## src/rtl/sd_dnsize_pkg.sv

```systemverilog
// rtl/sd_dnsize_pkg.sv - shared types and parameter checks for the sd_dnsize width down-converter
//
// Purpose : state encoding and elaboration-time parameter validation used by sd_dnsize.
// Contents:
//    state_e   - serializer state: IDLE (no beat held) / SEND (beat presented)
//    params_ok - true when width_in is a multiple of ratio and ratio >= 2

package sd_dnsize_pkg;

   typedef enum logic [0:0] {
      IDLE = 1'b0,
      SEND = 1'b1
   } state_e;

   function automatic bit params_ok(input int width_in, input int ratio);
      return (ratio >= 2) && ((width_in % ratio) == 0);
   endfunction

endpackage

```

## src/rtl/sd_dnsize.sv

```systemverilog
// rtl/sd_dnsize.sv - srdy/drdy width down-converter, one wide word to 1..ratio narrow beats
//
// Purpose : takes one width_in word per transaction and emits c_nbeats+1 beats of
//           width_out bits, lowest slice first, at up to one beat per clock. A new word
//           is accepted in the same cycle the last beat of the previous word pops, so
//           back-to-back words stream without a bubble.
//
// Parameters:
//    width_in  - input word width (multiple of ratio)
//    ratio     - maximum beats per word (>= 2)
//
// Ports:
//    clk       in   clock
//    reset     in   synchronous, active-high reset
//    c_srdy    in   upstream word valid
//    c_drdy    out  word can be accepted this cycle
//    c_data    in   word; beat k = c_data[k*width_out +: width_out]
//    c_nbeats  in   valid beats minus one
//    p_srdy    out  narrow beat valid (flop-driven)
//    p_drdy    in   downstream accepts beat
//    p_data    out  current beat (flop-driven, low slice of hold register)
//    p_last    out  final beat of the word (only with SD_DNSIZE_LAST_EN defined)
//
// Build option: define SD_DNSIZE_LAST_EN to add the p_last output.

module sd_dnsize
   import sd_dnsize_pkg::*;
#(
   parameter  int width_in  = 64,
   parameter  int ratio     = 4,
   localparam int width_out = width_in / ratio,
   localparam int cw        = $clog2(ratio)
) (
   input  logic                 clk,
   input  logic                 reset,
   input  logic                 c_srdy,
   output logic                 c_drdy,
   input  logic [width_in-1:0]  c_data,
   input  logic [cw-1:0]        c_nbeats,
   output logic                 p_srdy,
   input  logic                 p_drdy,
   output logic [width_out-1:0] p_data
`ifdef SD_DNSIZE_LAST_EN
   ,
   output logic                 p_last
`endif
);

   generate
      if (!params_ok(width_in, ratio)) begin : g_param_err
         $fatal(1, "sd_dnsize: width_in must be a multiple of ratio and ratio must be >= 2");
      end
   endgenerate

   state_e              state_q, state_d;
   logic [cw-1:0]       remain_q, remain_d;
   logic [width_in-1:0] hold_q, hold_d;

   logic last_beat;
   logic push;
   logic pop;

   // The current beat is the final one of its word when nothing remains behind it.
   assign last_beat = (state_q == SEND) && (remain_q == '0);

   // p_drdy reaches c_drdy only through the last-beat term; that path is what lets the
   // next word load in the same cycle the previous one finishes.
   assign c_drdy = !reset && ((state_q == IDLE) || (last_beat && p_drdy));

   assign p_srdy = (state_q == SEND);
   assign p_data = hold_q[width_out-1:0];

`ifdef SD_DNSIZE_LAST_EN
   assign p_last = last_beat;
`endif

   assign push = c_srdy && c_drdy;
   assign pop  = p_srdy && p_drdy;

   always_comb begin
      state_d  = state_q;
      remain_d = remain_q;
      hold_d   = hold_q;
      case (state_q)
         IDLE: begin
            if (push) begin
               hold_d   = c_data;
               remain_d = c_nbeats;
               state_d  = SEND;
            end
         end
         SEND: begin
            if (pop) begin
               if (remain_q != '0) begin
                  hold_d   = hold_q >> width_out;
                  remain_d = remain_q - cw'(1);
               end else if (push) begin
                  hold_d   = c_data;
                  remain_d = c_nbeats;
               end else begin
                  state_d  = IDLE;
               end
            end
         end
         default: begin
            state_d  = IDLE;
            remain_d = '0;
         end
      endcase
   end

   // Control state: reset abandons any in-flight word.
   always_ff @(posedge clk) begin
      if (reset) begin
         state_q  <= IDLE;
         remain_q <= '0;
      end else begin
         state_q  <= state_d;
         remain_q <= remain_d;
      end
   end

   // Datapath carries no reset; its contents only matter while state_q is SEND.
   always_ff @(posedge clk) begin
      hold_q <= hold_d;
   end

endmodule

```

## config.mk

```make
export PLATFORM = ihp-sg13g2
export DESIGN_NAME = sd_dnsize
export DESIGN_NICKNAME = d
export VERILOG_FILES = /design/src/rtl/sd_dnsize_pkg.sv /design/src/rtl/sd_dnsize.sv
export SDC_FILE = /design/constraint.sdc
export NUM_CORES = 1
export LEC_CHECK = 0
export BUFFER_PORTS_ARGS = -buffer_cell sg13g2_buf_4
export CORE_MARGIN = 20
export CORE_UTILIZATION = 50
export CTS_BUF_LIST = sg13g2_buf_8
export DETAILED_ROUTE_END_ITERATION = 7
export PLACE_DENSITY_LB_ADDON = 0.3
export SLEW_MARGIN = 25
export SYNTH_ARGS = -nofsm -noshare
export SYNTH_HDL_FRONTEND = slang
export SYNTH_SLANG_ARGS = --single-unit
```

## constraint.sdc

```tcl
create_clock -name clk -period 1.95 [get_ports clk]
set_input_delay 0 -clock clk [delete_from_list [all_inputs] [get_ports clk]]
set_output_delay 0 -clock clk [all_outputs]
set_load 0.005 [all_outputs]
```

==> metrics.md, run 1 <==
| Metric | Value |
|---|---|
| Status | finished with violations |
| Failing checks | max-fanout violations |
| CTS H-tree depth | 4 |
| Worst Path Max Fanout | 7 |
| Slew of the pin with the lowest slew margin | between 0.4 and 0.5 ns |
| DRT Pass-1 Iters | 4 |
| # diodes | 0 |
| Area of the core | ~0.013 mm² |
| Final worst slack | 0.465 ns |
| Clock Sinks | 67 |
| Syn avg cell area | approximately 16 µm² |
| Placed insts | 569 |
| VDD IR max | around 0.0064 V |
| Worst EP required | about 2 ns |
| Fin. max-slew vios | 0 |
| Crit path kind | register to register |
| Worst reg-to-reg setup slack | about 0.46 ns |
| Die Height | 155 µm |
| Fin crit period | between 1 and 1.5 ns |
| Setup Viol. Count Final | 0 |
| Worst Reg-to-Reg Cells | 5 |
| Worst slew margin | 0.840 |
| Remaining DRCs | 0 |
| Worst Hold Path EP | hold_q[7]$_DFFE_PP_ |
| Clk Latency, worst-skew pair | 0.23 ns |
| Yosys warning count | 1 |
| Period utilization | 0.762 |
| Antenna violations before repair | 0 |
| Total Nets Final | 677 |
| Cell Count, Final, Fillers Out | ~620 |
| Pre-CTS worst setup slack | 0.547 ns |
| Element type at the critical path end | register |
| Root Buffer | buf_8 |
| Number of cell rows | 29 |
| Pleak | 292 nW |
| Post-CTS Setup Bufs | 0 |
| CTS tree | built |
| Num CTS Buffers | 17 |
| CP Launch Type | register |
| Sequential element share of the synthesized area | 0.494 |
| Post-Syn Area | ~0.0066 mm² |
| Routed WL | 14100 µm |
| Routability cong. | ~0.54 |
| Routed vias/inst | 5.59 |
| Commonest non-fill, non-tap cell in the layout | and2_1 |
| Initial Utilization | 0.529 |
| Worst hold stages | 4 |
| Largest net degree at the start of global routing | 17 |
| Number of DRC markers in iteration 0 | 183 |
| Reg-to-Reg Start | remain_q[0]$_SDFFE_PP0P_ |
| Clock Tree Buf Depth | 2 |
| Vias in the first global route | approximately 3500 |
| Clock-pin slew on the worst setup and hold paths | roughly 0.030 ns |
| DIE WIDTH | between 150 and 200 µm |
| Global-route wire length before repair | 22200 µm |
| I/O pins | a little under 90 |
| Share of post-route cells with drive strength above 1 | 0.175 |
| DR WL/cell | ~23 µm |
| # port buffers | a little under 90 |
| Routed via count | between 3000 and 4000 |
| Well Taps | 0 |
| Crit path DAT | roughly 1.6 ns |
| Gr usage total | 0.0821 |
| GRT overflow | 0 |
| RSZ-0062 raised after global routing | no |
| Area delta synth->final | 36.3% |
| Max-Cap Viols | 0 |
| Syn Inst Count | between 400 and 500 |
| Fin. Hold Viols | 0 |
| Max-fanout violation count | 1 |
| Commonest non-fill, non-tap cells in the layout | and2_1, buf_4, a22oi_1 |
| Flops & latches, synth | 67 |
| Max Fclk | 0.673 GHz |
| Dpl hpwl | around 11000 µm |
| Worst min path class | input port to register |
| Yosys cell types | 21 |
| Hold Slack | approximately 0.045 ns |
| R2R Path End | remain_q[1]$_SDFFE_PP0P_ |
| Pwr dens | 442 mW/mm² |
| Layout Skew | ~0.0033 ns |
| Setup TNS Final | 0 ns |
| Post-Route Utilization | 0.721 |
| Die area | 0.0241 mm² |
| Antenna-violating nets left | 0 |
| HP Start | c_data[7] |
[flip-flops by register name, indices dropped and copies added, names as in the netlist]
name / cells
hold_q: 64
p_srdy: 1
remain_q: 2
[worst max-delay path by stage]
stage	start	endpoint	cells after the start
after CTS	remain_q[0]$_SDFFE_PP0P_	remain_q[1]$_SDFFE_PP0P_	5
after floorplan	remain_q[0]$_SDFFE_PP0P_	hold_q[0]$_DFFE_PP_	7
after detailed placement	remain_q[0]$_SDFFE_PP0P_	hold_q[5]$_DFFE_PP_	7
after global placement	p_srdy$_SDFF_PP0_	hold_q[2]$_DFFE_PP_	7
final	remain_q[0]$_SDFFE_PP0P_	remain_q[1]$_SDFFE_PP0P_	5
after global routing	remain_q[0]$_SDFFE_PP0P_	remain_q[1]$_SDFFE_PP0P_	5
[synthesized netlist by cell type, drive strengths merged]
| cell type | number | area, µm² |
|---|---|---|
| dfrbpq | 67 | 3280 |
| nor2b | 3 | 27.2 |
| a21oi | 4 | 36.3 |
| o21ai | 61 | 553 |
| buf | 53 | 479 |
| a221oi | 1 | 14.5 |
| a22oi | 86 | 933 |
| and2 | 88 | 798 |
| or2 | 2 | 18.1 |
| tiehi | 1 | 7.26 |
| nand3 | 3 | 27.2 |
| nand2b | 2 | 18.1 |
| nand3b | 1 | 12.7 |
| mux2 | 10 | 181 |
| a21o | 1 | 12.7 |
| nand2 | 18 | 134 |
| inv | 20 | 109 |
[power breakdown]
group / switching, mW / internal, mW / total (mW)
combinational: 0.272 / 0.353 / 0.624
clock: 0.391 / 0.653 / 1.04
sequential: 0.131 / 2.21 / 2.34
[repair_timing]
| item | in CTS | in global routing |
|---|---|---|
| hold buffers | 19 | 0 |
| gates resized for setup | 0 | 0 |
| endpoints found under the hold margin | 19 | 0 |
[cells by family after synthesis]
kind of cell / count (synthesis) / synth area share
AOI/OAI and AO/OA: 153 / 0.233
buffers and inverters: 73 / 0.0885
DFF: 67 / 0.494
muxes: 10 / 0.0273
other: 1 / 0.00109
and+or+nand+nor: 117 / 0.156
[stage by stage]
step,total power [mW],cell area (µm²)
final,4.01,9060
after global routing,4.17,9060
after CTS,4.03,9060
after detailed placement,2.95,8280
after global placement,2.92,8280
after floorplan,2.69,7130
[per-layer routing]
metal   vias up  track usage  routed length [µm]
Metal1     1838            -                   -
Metal2     1498        0.207                7140
Metal3      117        0.130                6290
Metal4        0            0                 672
Metal5        -            0                   0
[final cells by class]
type / count / area [µm²]
fillers: 577 / 3510
flip-flops and latches: 67 / 3280
multi-input cells: 280 / 2770
repair buffers: 154 / 1940
tie cells: 67 / 486
clock buffers: 17 / 401
inverters: 20 / 109
clock inverters: 13 / 70.8
[critical path: stages, from the launching register on]
cell and delay, ns:
dfrbpq_1 0.22, or2_1 0.18, o21ai_1 0.35, nand3_1 0.15, a21oi_1 0.09, dlygate4sd3_1 0.38
(Power assumes the default switching activity.)
==> inputs of run 2 (changes only) <==
--- a/config.mk
+++ b/config.mk
@@ -5,6 +5,7 @@
 export SDC_FILE = /design/constraint.sdc
 export NUM_CORES = 1
 export LEC_CHECK = 0
+export ABC_AREA = 1
 export BUFFER_PORTS_ARGS = -buffer_cell sg13g2_buf_4
 export CORE_MARGIN = 20
 export CORE_UTILIZATION = 50
==> constraint.sdc (replaced) <==
create_clock -name clk -period 1.22 [get_ports clk]
set_input_delay 0 -clock clk [delete_from_list [all_inputs] [get_ports clk]]
set_output_delay 0 -clock clk [all_outputs]
set_load 0.005 [all_outputs]
==> metrics.md, run 2 <==
| Metric | Value |
|---|---|
| Status | finished with violations (unchanged) |
| Failing checks | max-fanout violations, negative setup slack (was max-fanout violations) |
| Simple-gate portion of the synthesized area | 0.153 (was 0.156) |
| Crit path max-delay cell type | dfrbpq_1 (was dlygate4sd3_1) |
| Remaining DRCs | 0 (unchanged) |
| Post-synthesis xor/xnor area fraction | 0 (unchanged) |
| Area delta synth->final | 46.5% (was 36.3%) |
| Syn avg cell area | 13.6 µm² (was 15.8 µm²) |
| Most flops, register | hold_q (unchanged) |
| Crit path DAT | 1.34 ns (was 1.59 ns) |
| Max reg flops | 64 (unchanged) |
| Number of DRC markers in iteration 0 | 235 (was 183) |
| Seq. cell area | 0.00329 mm² (was 0.00328 mm²) |
| Internal | 5.04 mW (was 3.21 mW) |
| R2R Path End | hold_q[22]$_DFFE_PP_ (was remain_q[1]$_SDFFE_PP0P_) |
| Slew of the pin with the lowest slew margin | 0.160 ns (was 0.402 ns) |
| Worst EP required | 1.31 ns (was 2.06 ns) |
| Mux cell area share after synthesis | 0 (was 0.0273) |
| Gr usage total | 0.0843 (was 0.0821) |
| Worst min path class | input port to register (unchanged) |
| Worst Path Max Fanout | 8 (was 7) |
| Fin. max-slew vios | 0 (unchanged) |
| Number of cell rows | 28 (was 29) |
| Largest net degree at the start of global routing | 17 (unchanged) |
| Die Height | 152 µm (was 155 µm) |
| CP Cell Sequence | nand2_2, nand2_2, nor3_2, nand2_2, buf_4, buf_4, buf_1, o21ai_1, nand2_2, o21ai_1 (was or2_1, o21ai_1, nand3_1, a21oi_1, dlygate4sd3_1) |
| Synth top area cells | dfrbpq_1, o21ai_1, nand2_1 (was dfrbpq_1, a22oi_1, and2_1) |
| Root Buffer | buf_8 (unchanged) |
| Die area | 0.0232 mm² (was 0.0241 mm²) |
| Most used cell, CP | nand2_2 |
| CP Launch Type | register (unchanged) |
| Final worst slack | -0.0269 ns (was 0.465 ns) |
| DIE WIDTH | 152 µm (was 155 µm) |
| Syn Inst Count | 464 (was 421) |
| Fillers | 497 (was 577) |
| Pleak | 241 nW (was 292 nW) |
| Layout Skew | 0.00506 ns (was 0.00327 ns) |
| Yosys warning count | 1 (unchanged) |
| CTS H-tree depth | 4 (unchanged) |
| Clock Sinks | 67 (unchanged) |
| Period utilization | 1.02 (was 0.762) |
| Fin. Hold Viols | 0 (unchanged) |
| Commonest non-fill, non-tap cell in the layout | inv_1 (was and2_1) |
| Post-Syn Area | 0.00630 mm² (was 0.00665 mm²) |
| Total Nets Final | 746 (was 677) |
| Largest stage delay, worst path | 0.20 ns (was 0.38 ns) |
| CP top delay family | simple AND/OR/NAND/NOR gates (was compound AO/OA/AOI/OAI gates) |
| DRT Pass-1 Iters | 4 (unchanged) |
| Sequential element share of the synthesized area | 0.521 (was 0.494) |
| Switching power | 1.20 mW (was 0.793 mW) |
| Max-Cap Viols | 0 (unchanged) |
| Worst slew margin | 0.936 (was 0.840) |
| RSZ-0062 raised after global routing | yes (was no) |
| Crit path kind | register to register (unchanged) |
| I/O pins | 88 (unchanged) |
| Commonest non-fill, non-tap cells in the layout | inv_1, o21ai_1, nand2_1 (was and2_1, buf_4, a22oi_1) |
| Max-fanout violation count | 1 (unchanged) |
| Routed WL | 14500 µm (was 14100 µm) |
| Antenna-violating nets left | 0 (unchanged) |
| Clock power frac | 0.270 (was 0.261) |
| Num CTS Buffers | 17 (unchanged) |
| CTS tree | built (unchanged) |
| Top-area cell type share of the netlist area | 0.521 (was 0.494) |
| Routed vias/inst | 4.98 (was 5.59) |
| Routed via count | 3418 (was 3453) |
| Worst Reg-to-Reg Cells | 10 (was 5) |
| CP bufs+invs | 3 (was 1) |
| Combinational power share | 0.148 (was 0.156) |
| Clk Latency, worst-skew pair | 0.23 ns (about the same) |
| Compound-Gate Fraction of Synth Area | 0.169 (was 0.233) |
| Top-count cell post-synth | nand2_1 (was and2_1) |
| # port buffers | 87 (unchanged) |
| Largest family of logic cells by synthesized area | compound AO/OA/AOI/OAI gates (unchanged) |
| Primary FF master, synth | dfrbpq_1 (unchanged) |
| Antenna violations before repair | 0 (unchanged) |
| Area of the core | 0.0118 mm² (was 0.0126 mm²) |
| GRT overflow | 0 (unchanged) |
| DR WL/cell | 21.1 µm (was 22.8 µm) |
| Multi-input gate area in the final layout | 0.00207 mm² (was 0.00277 mm²) |
| Flops & latches, synth | 67 (unchanged) |
| Setup TNS Final | -0.0517 ns (was 0 ns) |
| Reg-to-Reg Start | remain_q[0]$_SDFFE_PP0P_ (unchanged) |
| Share of post-route cells with drive strength above 1 | 0.220 (was 0.175) |
| Setup Viol. Count Final | 3 (was 0) |
| Vias in the first global route | 3467 (was 3504) |
| Pre-CTS worst setup slack | -0.167 ns (was 0.547 ns) |
| Clock Tree Buf Depth | 2 (unchanged) |
| Fin crit period | 1.25 ns (was 1.49 ns) |
| Worst Hold Path EP | hold_q[36]$_DFFE_PP_ (was hold_q[7]$_DFFE_PP_) |
| Global-route wire length before repair | 22000 µm (was 22200 µm) |
| Switching Share | 0.192 (was 0.198) |
| Worst hold stages | 3 (was 4) |
| Post-synth top area cell | dfrbpq_1 (unchanged) |
| CP Depth | 10 (was 5) |
| Yosys cell types | 17 (was 21) |
| # diodes | 0 (unchanged) |
| Pwr dens | 676 mW/mm² (was 442 mW/mm²) |
| Well Taps | 0 (unchanged) |
| Dpl hpwl | 10600 µm (was 11100 µm) |
| Routability cong. | 0.544 (was 0.536) |
| Max Fclk | 0.802 GHz (was 0.673 GHz) |
| VDD IR max | 0.00720 V (was 0.00645 V) |
| Post-synth top cells | nand2_1, inv_1, o21ai_1, dfrbpq_1, buf_1 (was and2_1, a22oi_1, dfrbpq_1, o21ai_1, buf_1) |
| Worst reg-to-reg setup slack | -0.03 ns (was 0.46 ns) |
| Sequential Power Share | 0.582 (was 0.584) |
| Initial Utilization | 0.532 (was 0.529) |
| Clock-pin slew on the worst setup and hold paths | 0.03 ns (about the same) |
| HP Start | c_data[36] (was c_data[7]) |
| Element type at the critical path end | register (unchanged) |
==> run 2: routing by layer <==
metal / up-vias / track usage / routed length, µm
Metal3: 91 / 0.114 / 5490
Metal4: 0 / 0.00688 / 636
Metal1: 1811 / - / -
Metal5: - / 0 / 0
Metal2: 1516 / 0.232 / 8350
==> run 2: layout make-up <==
cell class                 count  share of cell area
clock buffer                  17              0.0435
tie                           67              0.0527
clock inverter                13             0.00767
timing repair buffer         167               0.251
sequential                    67               0.356
inverter                     109              0.0645
multi-input combinational    247               0.225
==> run 2: how the worst max path moves through the flow <==
| stage | start | end | slack (ns) |
|---|---|---|---|
| floorplan | p_srdy$_SDFF_PP0_ | hold_q[10]$_DFFE_PP_ | 0.007 |
| global placement | p_srdy$_SDFF_PP0_ | hold_q[15]$_DFFE_PP_ | 0.04 |
| detailed placement | p_srdy$_SDFF_PP0_ | hold_q[29]$_DFFE_PP_ | -0.17 |
| CTS | p_srdy$_SDFF_PP0_ | hold_q[41]$_DFFE_PP_ | -0.02 |
| global route | p_srdy$_SDFF_PP0_ | hold_q[22]$_DFFE_PP_ | -0.09 |
| finish | remain_q[0]$_SDFFE_PP0P_ | hold_q[22]$_DFFE_PP_ | -0.03 |
==> run 2: cell families after synthesis <==
| kind of cell | Yosys count |
|---|---|
| buffers and inverters | 149 |
| and+or+nand+nor | 130 |
| AOI/OAI and AO/OA | 117 |
| DFF | 67 |
| other | 1 |
==> run 2: power groups by stage <==
stage | Clock (mW) | Combinational, mW | Sequential [mW]
after global routing | 1.81 | 1.02 | 3.65
after floorplan | 0 | 0.450 | 3.60
after CTS | 1.71 | 0.847 | 3.63
after global placement | 0 | 0.741 | 3.64
after detailed placement | 0 | 0.768 | 3.65
final | 1.68 | 0.922 | 3.63
==> run 2: stage by stage <==
stage / area, µm² / total power, mW / std cells / utilization / hold slack [ns]
2_1_floorplan: 6770 / 4.05 / 530 / - / 0.0362
3_3_place_gp: 8120 / 4.38 / 629 / 0.686 / 0.154
3_5_place_dp: 8130 / 4.42 / 631 / 0.687 / 0.155
4_1_cts: 9050 / 6.19 / 686 / 0.764 / 0.0146
5_1_grt: 9220 / 6.49 / 687 / 0.779 / 0.0187
6_report: 9220 / 6.24 / 687 / 0.779 / 0.0197
==> run 2: what timing repair did <==
action / CTS / global route
pin swaps: 7 / 9
endpoints found under the setup margin: 60 / 63
hold buffers: 21 / 0
hold endpoints to repair: 22 / 0
resized for setup: 21 / 30
setup buffers: 5 / 1
==> run 2: worst min-delay path: cells and delay by family <==
| family | cells | cell delay [ns] |
|---|---|---|
| buf+inv | 1 | 0.06 |
| compound gates | 2 | 0.15 |
==> inputs of run 3 (changes only) <==
==> constraint.sdc (replaced) <==
create_clock -name clk -period 1.22 [get_ports clk]
set_input_delay 0.183 -clock clk [delete_from_list [all_inputs] [get_ports clk]]
set_output_delay 0.183 -clock clk [all_outputs]
set_load 0.005 [all_outputs]
==> metrics.md, run 3 (synthesis gave the netlist of run 2 again) <==
| Metric | Value |
|---|---|
| VDD IR max | 0.00687 V (was 0.00720 V) |
| Num CTS Buffers | 17 (unchanged) |
| Share of post-route cells with drive strength above 1 | 0.248 (was 0.220) |
| Switching power | 1.20 mW (about the same) |
| Most flops, register | hold_q (unchanged) |
| Root Buffer | buf_8 (unchanged) |
| Worst Path Max Fanout | 8 (unchanged) |
| Status | finished with violations (unchanged) |
| Clock power frac | 0.269 (was 0.270) |
| Most used cell, CP | nand2_2 (unchanged) |
| Max-fanout violation count | 1 (unchanged) |
| CP Cell Sequence | nand2_2, nand2_2, nor3_2, nand2_2, a21oi_2, buf_8, buf_16, buf_1, nand2_1, o21ai_1 (was nand2_2, nand2_2, nor3_2, nand2_2, buf_4, buf_4, buf_1, o21ai_1, nand2_2, o21ai_1) |
| Die Height | 152 µm (unchanged) |
| Crit path DAT | 1.32 ns (was 1.34 ns) |
| Post-Route Utilization | 0.769 (was 0.779) |
| Seq. cell area | 0.00329 mm² (unchanged) |
| Worst EP required | 1.32 ns (was 1.31 ns) |
| Gr usage total | 0.0810 (was 0.0843) |
| Slew of the pin with the lowest slew margin | 0.158 ns (was 0.160 ns) |
| Final worst slack | -0.00275 ns (was -0.0269 ns) |
| Max reg flops | 64 (unchanged) |
| CTS H-tree depth | 4 (unchanged) |
| Die area | 0.0232 mm² (unchanged) |
| Clock-pin slew on the worst setup and hold paths | 0.03 ns (about the same) |
| Setup TNS Final | -0.00275 ns (was -0.0517 ns) |
| CP bufs+invs | 3 (unchanged) |
| Failing checks | max-fanout violations, negative setup slack (unchanged) |
| Crit path max-delay cell type | dfrbpq_2 (was dfrbpq_1) |
| Clock Sinks | 67 (unchanged) |
| Area delta synth->final | 44.6% (was 46.5%) |
| I/O pins | 88 (unchanged) |
| CTS tree | built (unchanged) |
| DIE WIDTH | 152 µm (unchanged) |
| Pwr dens | 688 mW/mm² (was 676 mW/mm²) |
| Pleak | 251 nW (was 241 nW) |
| Period utilization | 1.00 (was 1.02) |
| Internal | 5.06 mW (was 5.04 mW) |
| Fin. Hold Viols | 0 (unchanged) |
| Worst slew margin | 0.937 (was 0.936) |
| DRT Pass-1 Iters | 4 (unchanged) |
| Clk Latency, worst-skew pair | 0.23 ns (about the same) |
| Routed vias/inst | 5.02 (was 4.98) |
| Largest net degree at the start of global routing | 17 (unchanged) |
| CP Launch Type | register (unchanged) |
| Dpl hpwl | 10600 µm (unchanged) |
| DR WL/cell | 21.0 µm (was 21.1 µm) |
| Max-Cap Viols | 0 (unchanged) |
| # diodes | 0 (unchanged) |
| Combinational power share | 0.150 (was 0.148) |
| Setup Viol. Count Final | 1 (was 3) |
| Fillers | 488 (was 497) |
| Worst reg-to-reg setup slack | -0.003 ns (was -0.03 ns) |
| Sequential Power Share | 0.580 (was 0.582) |
| GRT overflow | 0 (unchanged) |
| Max Fclk | 0.818 GHz (was 0.802 GHz) |
| Vias in the first global route | 3357 (was 3467) |
| RSZ-0062 raised after global routing | yes (unchanged) |
| Area of the core | 0.0118 mm² (unchanged) |
| Fin crit period | 1.22 ns (was 1.25 ns) |
| Element type at the critical path end | register (unchanged) |
| Multi-input gate area in the final layout | 0.00211 mm² (was 0.00207 mm²) |
| Routed WL | 14000 µm (was 14500 µm) |
| Worst min path class | input port to register (unchanged) |
| Antenna-violating nets left | 0 (unchanged) |
| # port buffers | 87 (unchanged) |
| Antenna violations before repair | 0 (unchanged) |
| Initial Utilization | 0.532 (unchanged) |
| Routability cong. | 0.544 (unchanged) |
| Switching Share | 0.192 (about the same) |
| Routed via count | 3344 (was 3418) |
| Crit path kind | register to register (unchanged) |
| Fin. max-slew vios | 0 (unchanged) |
| Remaining DRCs | 0 (unchanged) |
| Number of cell rows | 28 (unchanged) |
| Global-route wire length before repair | 21100 µm (was 22000 µm) |
| CP top delay family | simple AND/OR/NAND/NOR gates (unchanged) |
| Commonest non-fill, non-tap cells in the layout | inv_1, o21ai_1, nand2_1 (unchanged) |
| Commonest non-fill, non-tap cell in the layout | inv_1 (unchanged) |
| Total Nets Final | 725 (was 746) |
| Layout Skew | 0.00480 ns (was 0.00506 ns) |
| Number of DRC markers in iteration 0 | 251 (was 235) |
| Well Taps | 0 (unchanged) |
| Clock Tree Buf Depth | 2 (unchanged) |
| Largest stage delay, worst path | 0.21 ns (was 0.20 ns) |
==> run 3: changes by cell type in the layout (fill, tap and decap cells not counted), moves of 2 or more <==
cell	before	now
buf_8	25	33
nand2_2	11	15
buf_1	28	23
buf_16	2	4
buf_4	93	91
nand2_1	99	95
a21oi_1	13	11
dlygate4sd3_1	21	0
a21oi_2	1	3
nor2_1	13	10
buf_2	15	12
nor2_2	0	3
==> run 3: metrics by stage <==
stage          std cells  power (mW)  hold WS (ns)  setup WS, ns  instance area (µm²)
2_1_floorplan        530        4.05         0.239       0.00702                 6770
3_3_place_gp         629        4.38         0.289        0.0372                 8120
3_5_place_dp         631        4.42         0.290        -0.167                 8130
4_1_cts              665        6.14        0.0941       -0.0174                 8700
5_1_grt              666        6.52        0.0828       -0.0751                 9100
6_report             666        6.26         0.103      -0.00275                 9100
==> run 3: layer usage <==
metal | track usage | share of wire | up-vias | wire length (µm)
Metal3 | 0.113 | 0.38 | 133 | 5290
Metal2 | 0.218 | 0.56 | 1429 | 7770
Metal1 | - | - | 1779 | -
Metal5 | 0 | 0.00086 | - | 12
Metal4 | 0.00669 | 0.064 | 3 | 891
==> run 3: cell type report <==
type | instances | area share
sequential | 67 | 0.361
timing repair buffer | 146 | 0.237
multi-input combinational | 247 | 0.231
inverter | 109 | 0.0658
tie | 67 | 0.0534
clock buffer | 17 | 0.0440
clock inverter | 13 | 0.00777
==> run 3: power groups by stage <==
stage | clock network [mW] | logic (mW) | registers (mW)
after floorplan | 0 | 0.450 | 3.60
after global placement | 0 | 0.741 | 3.64
after detailed placement | 0 | 0.768 | 3.65
after CTS | 1.71 | 0.804 | 3.63
after global routing | 1.81 | 1.05 | 3.66
final | 1.69 | 0.942 | 3.63
==> run 3: what timing repair did <==
action,4_1_cts,5_1_grt
setup buffers,5,2
setup endpoints to repair,60,64
resized for setup,21,61
hold buffers,0,0
pin swaps,7,14
==> run 3: path summary, 6_finish.rpt <==
check,from,endpoint,cells after the start
setup / recovery,p_srdy$_SDFF_PP0_,hold_q[25]$_DFFE_PP_,10
setup reg to reg,p_srdy$_SDFF_PP0_,hold_q[25]$_DFFE_PP_,10
hold / removal,reset,p_srdy$_SDFF_PP0_,2
hold reg to reg,hold_q[56]$_DFFE_PP_,hold_q[56]$_DFFE_PP_,2
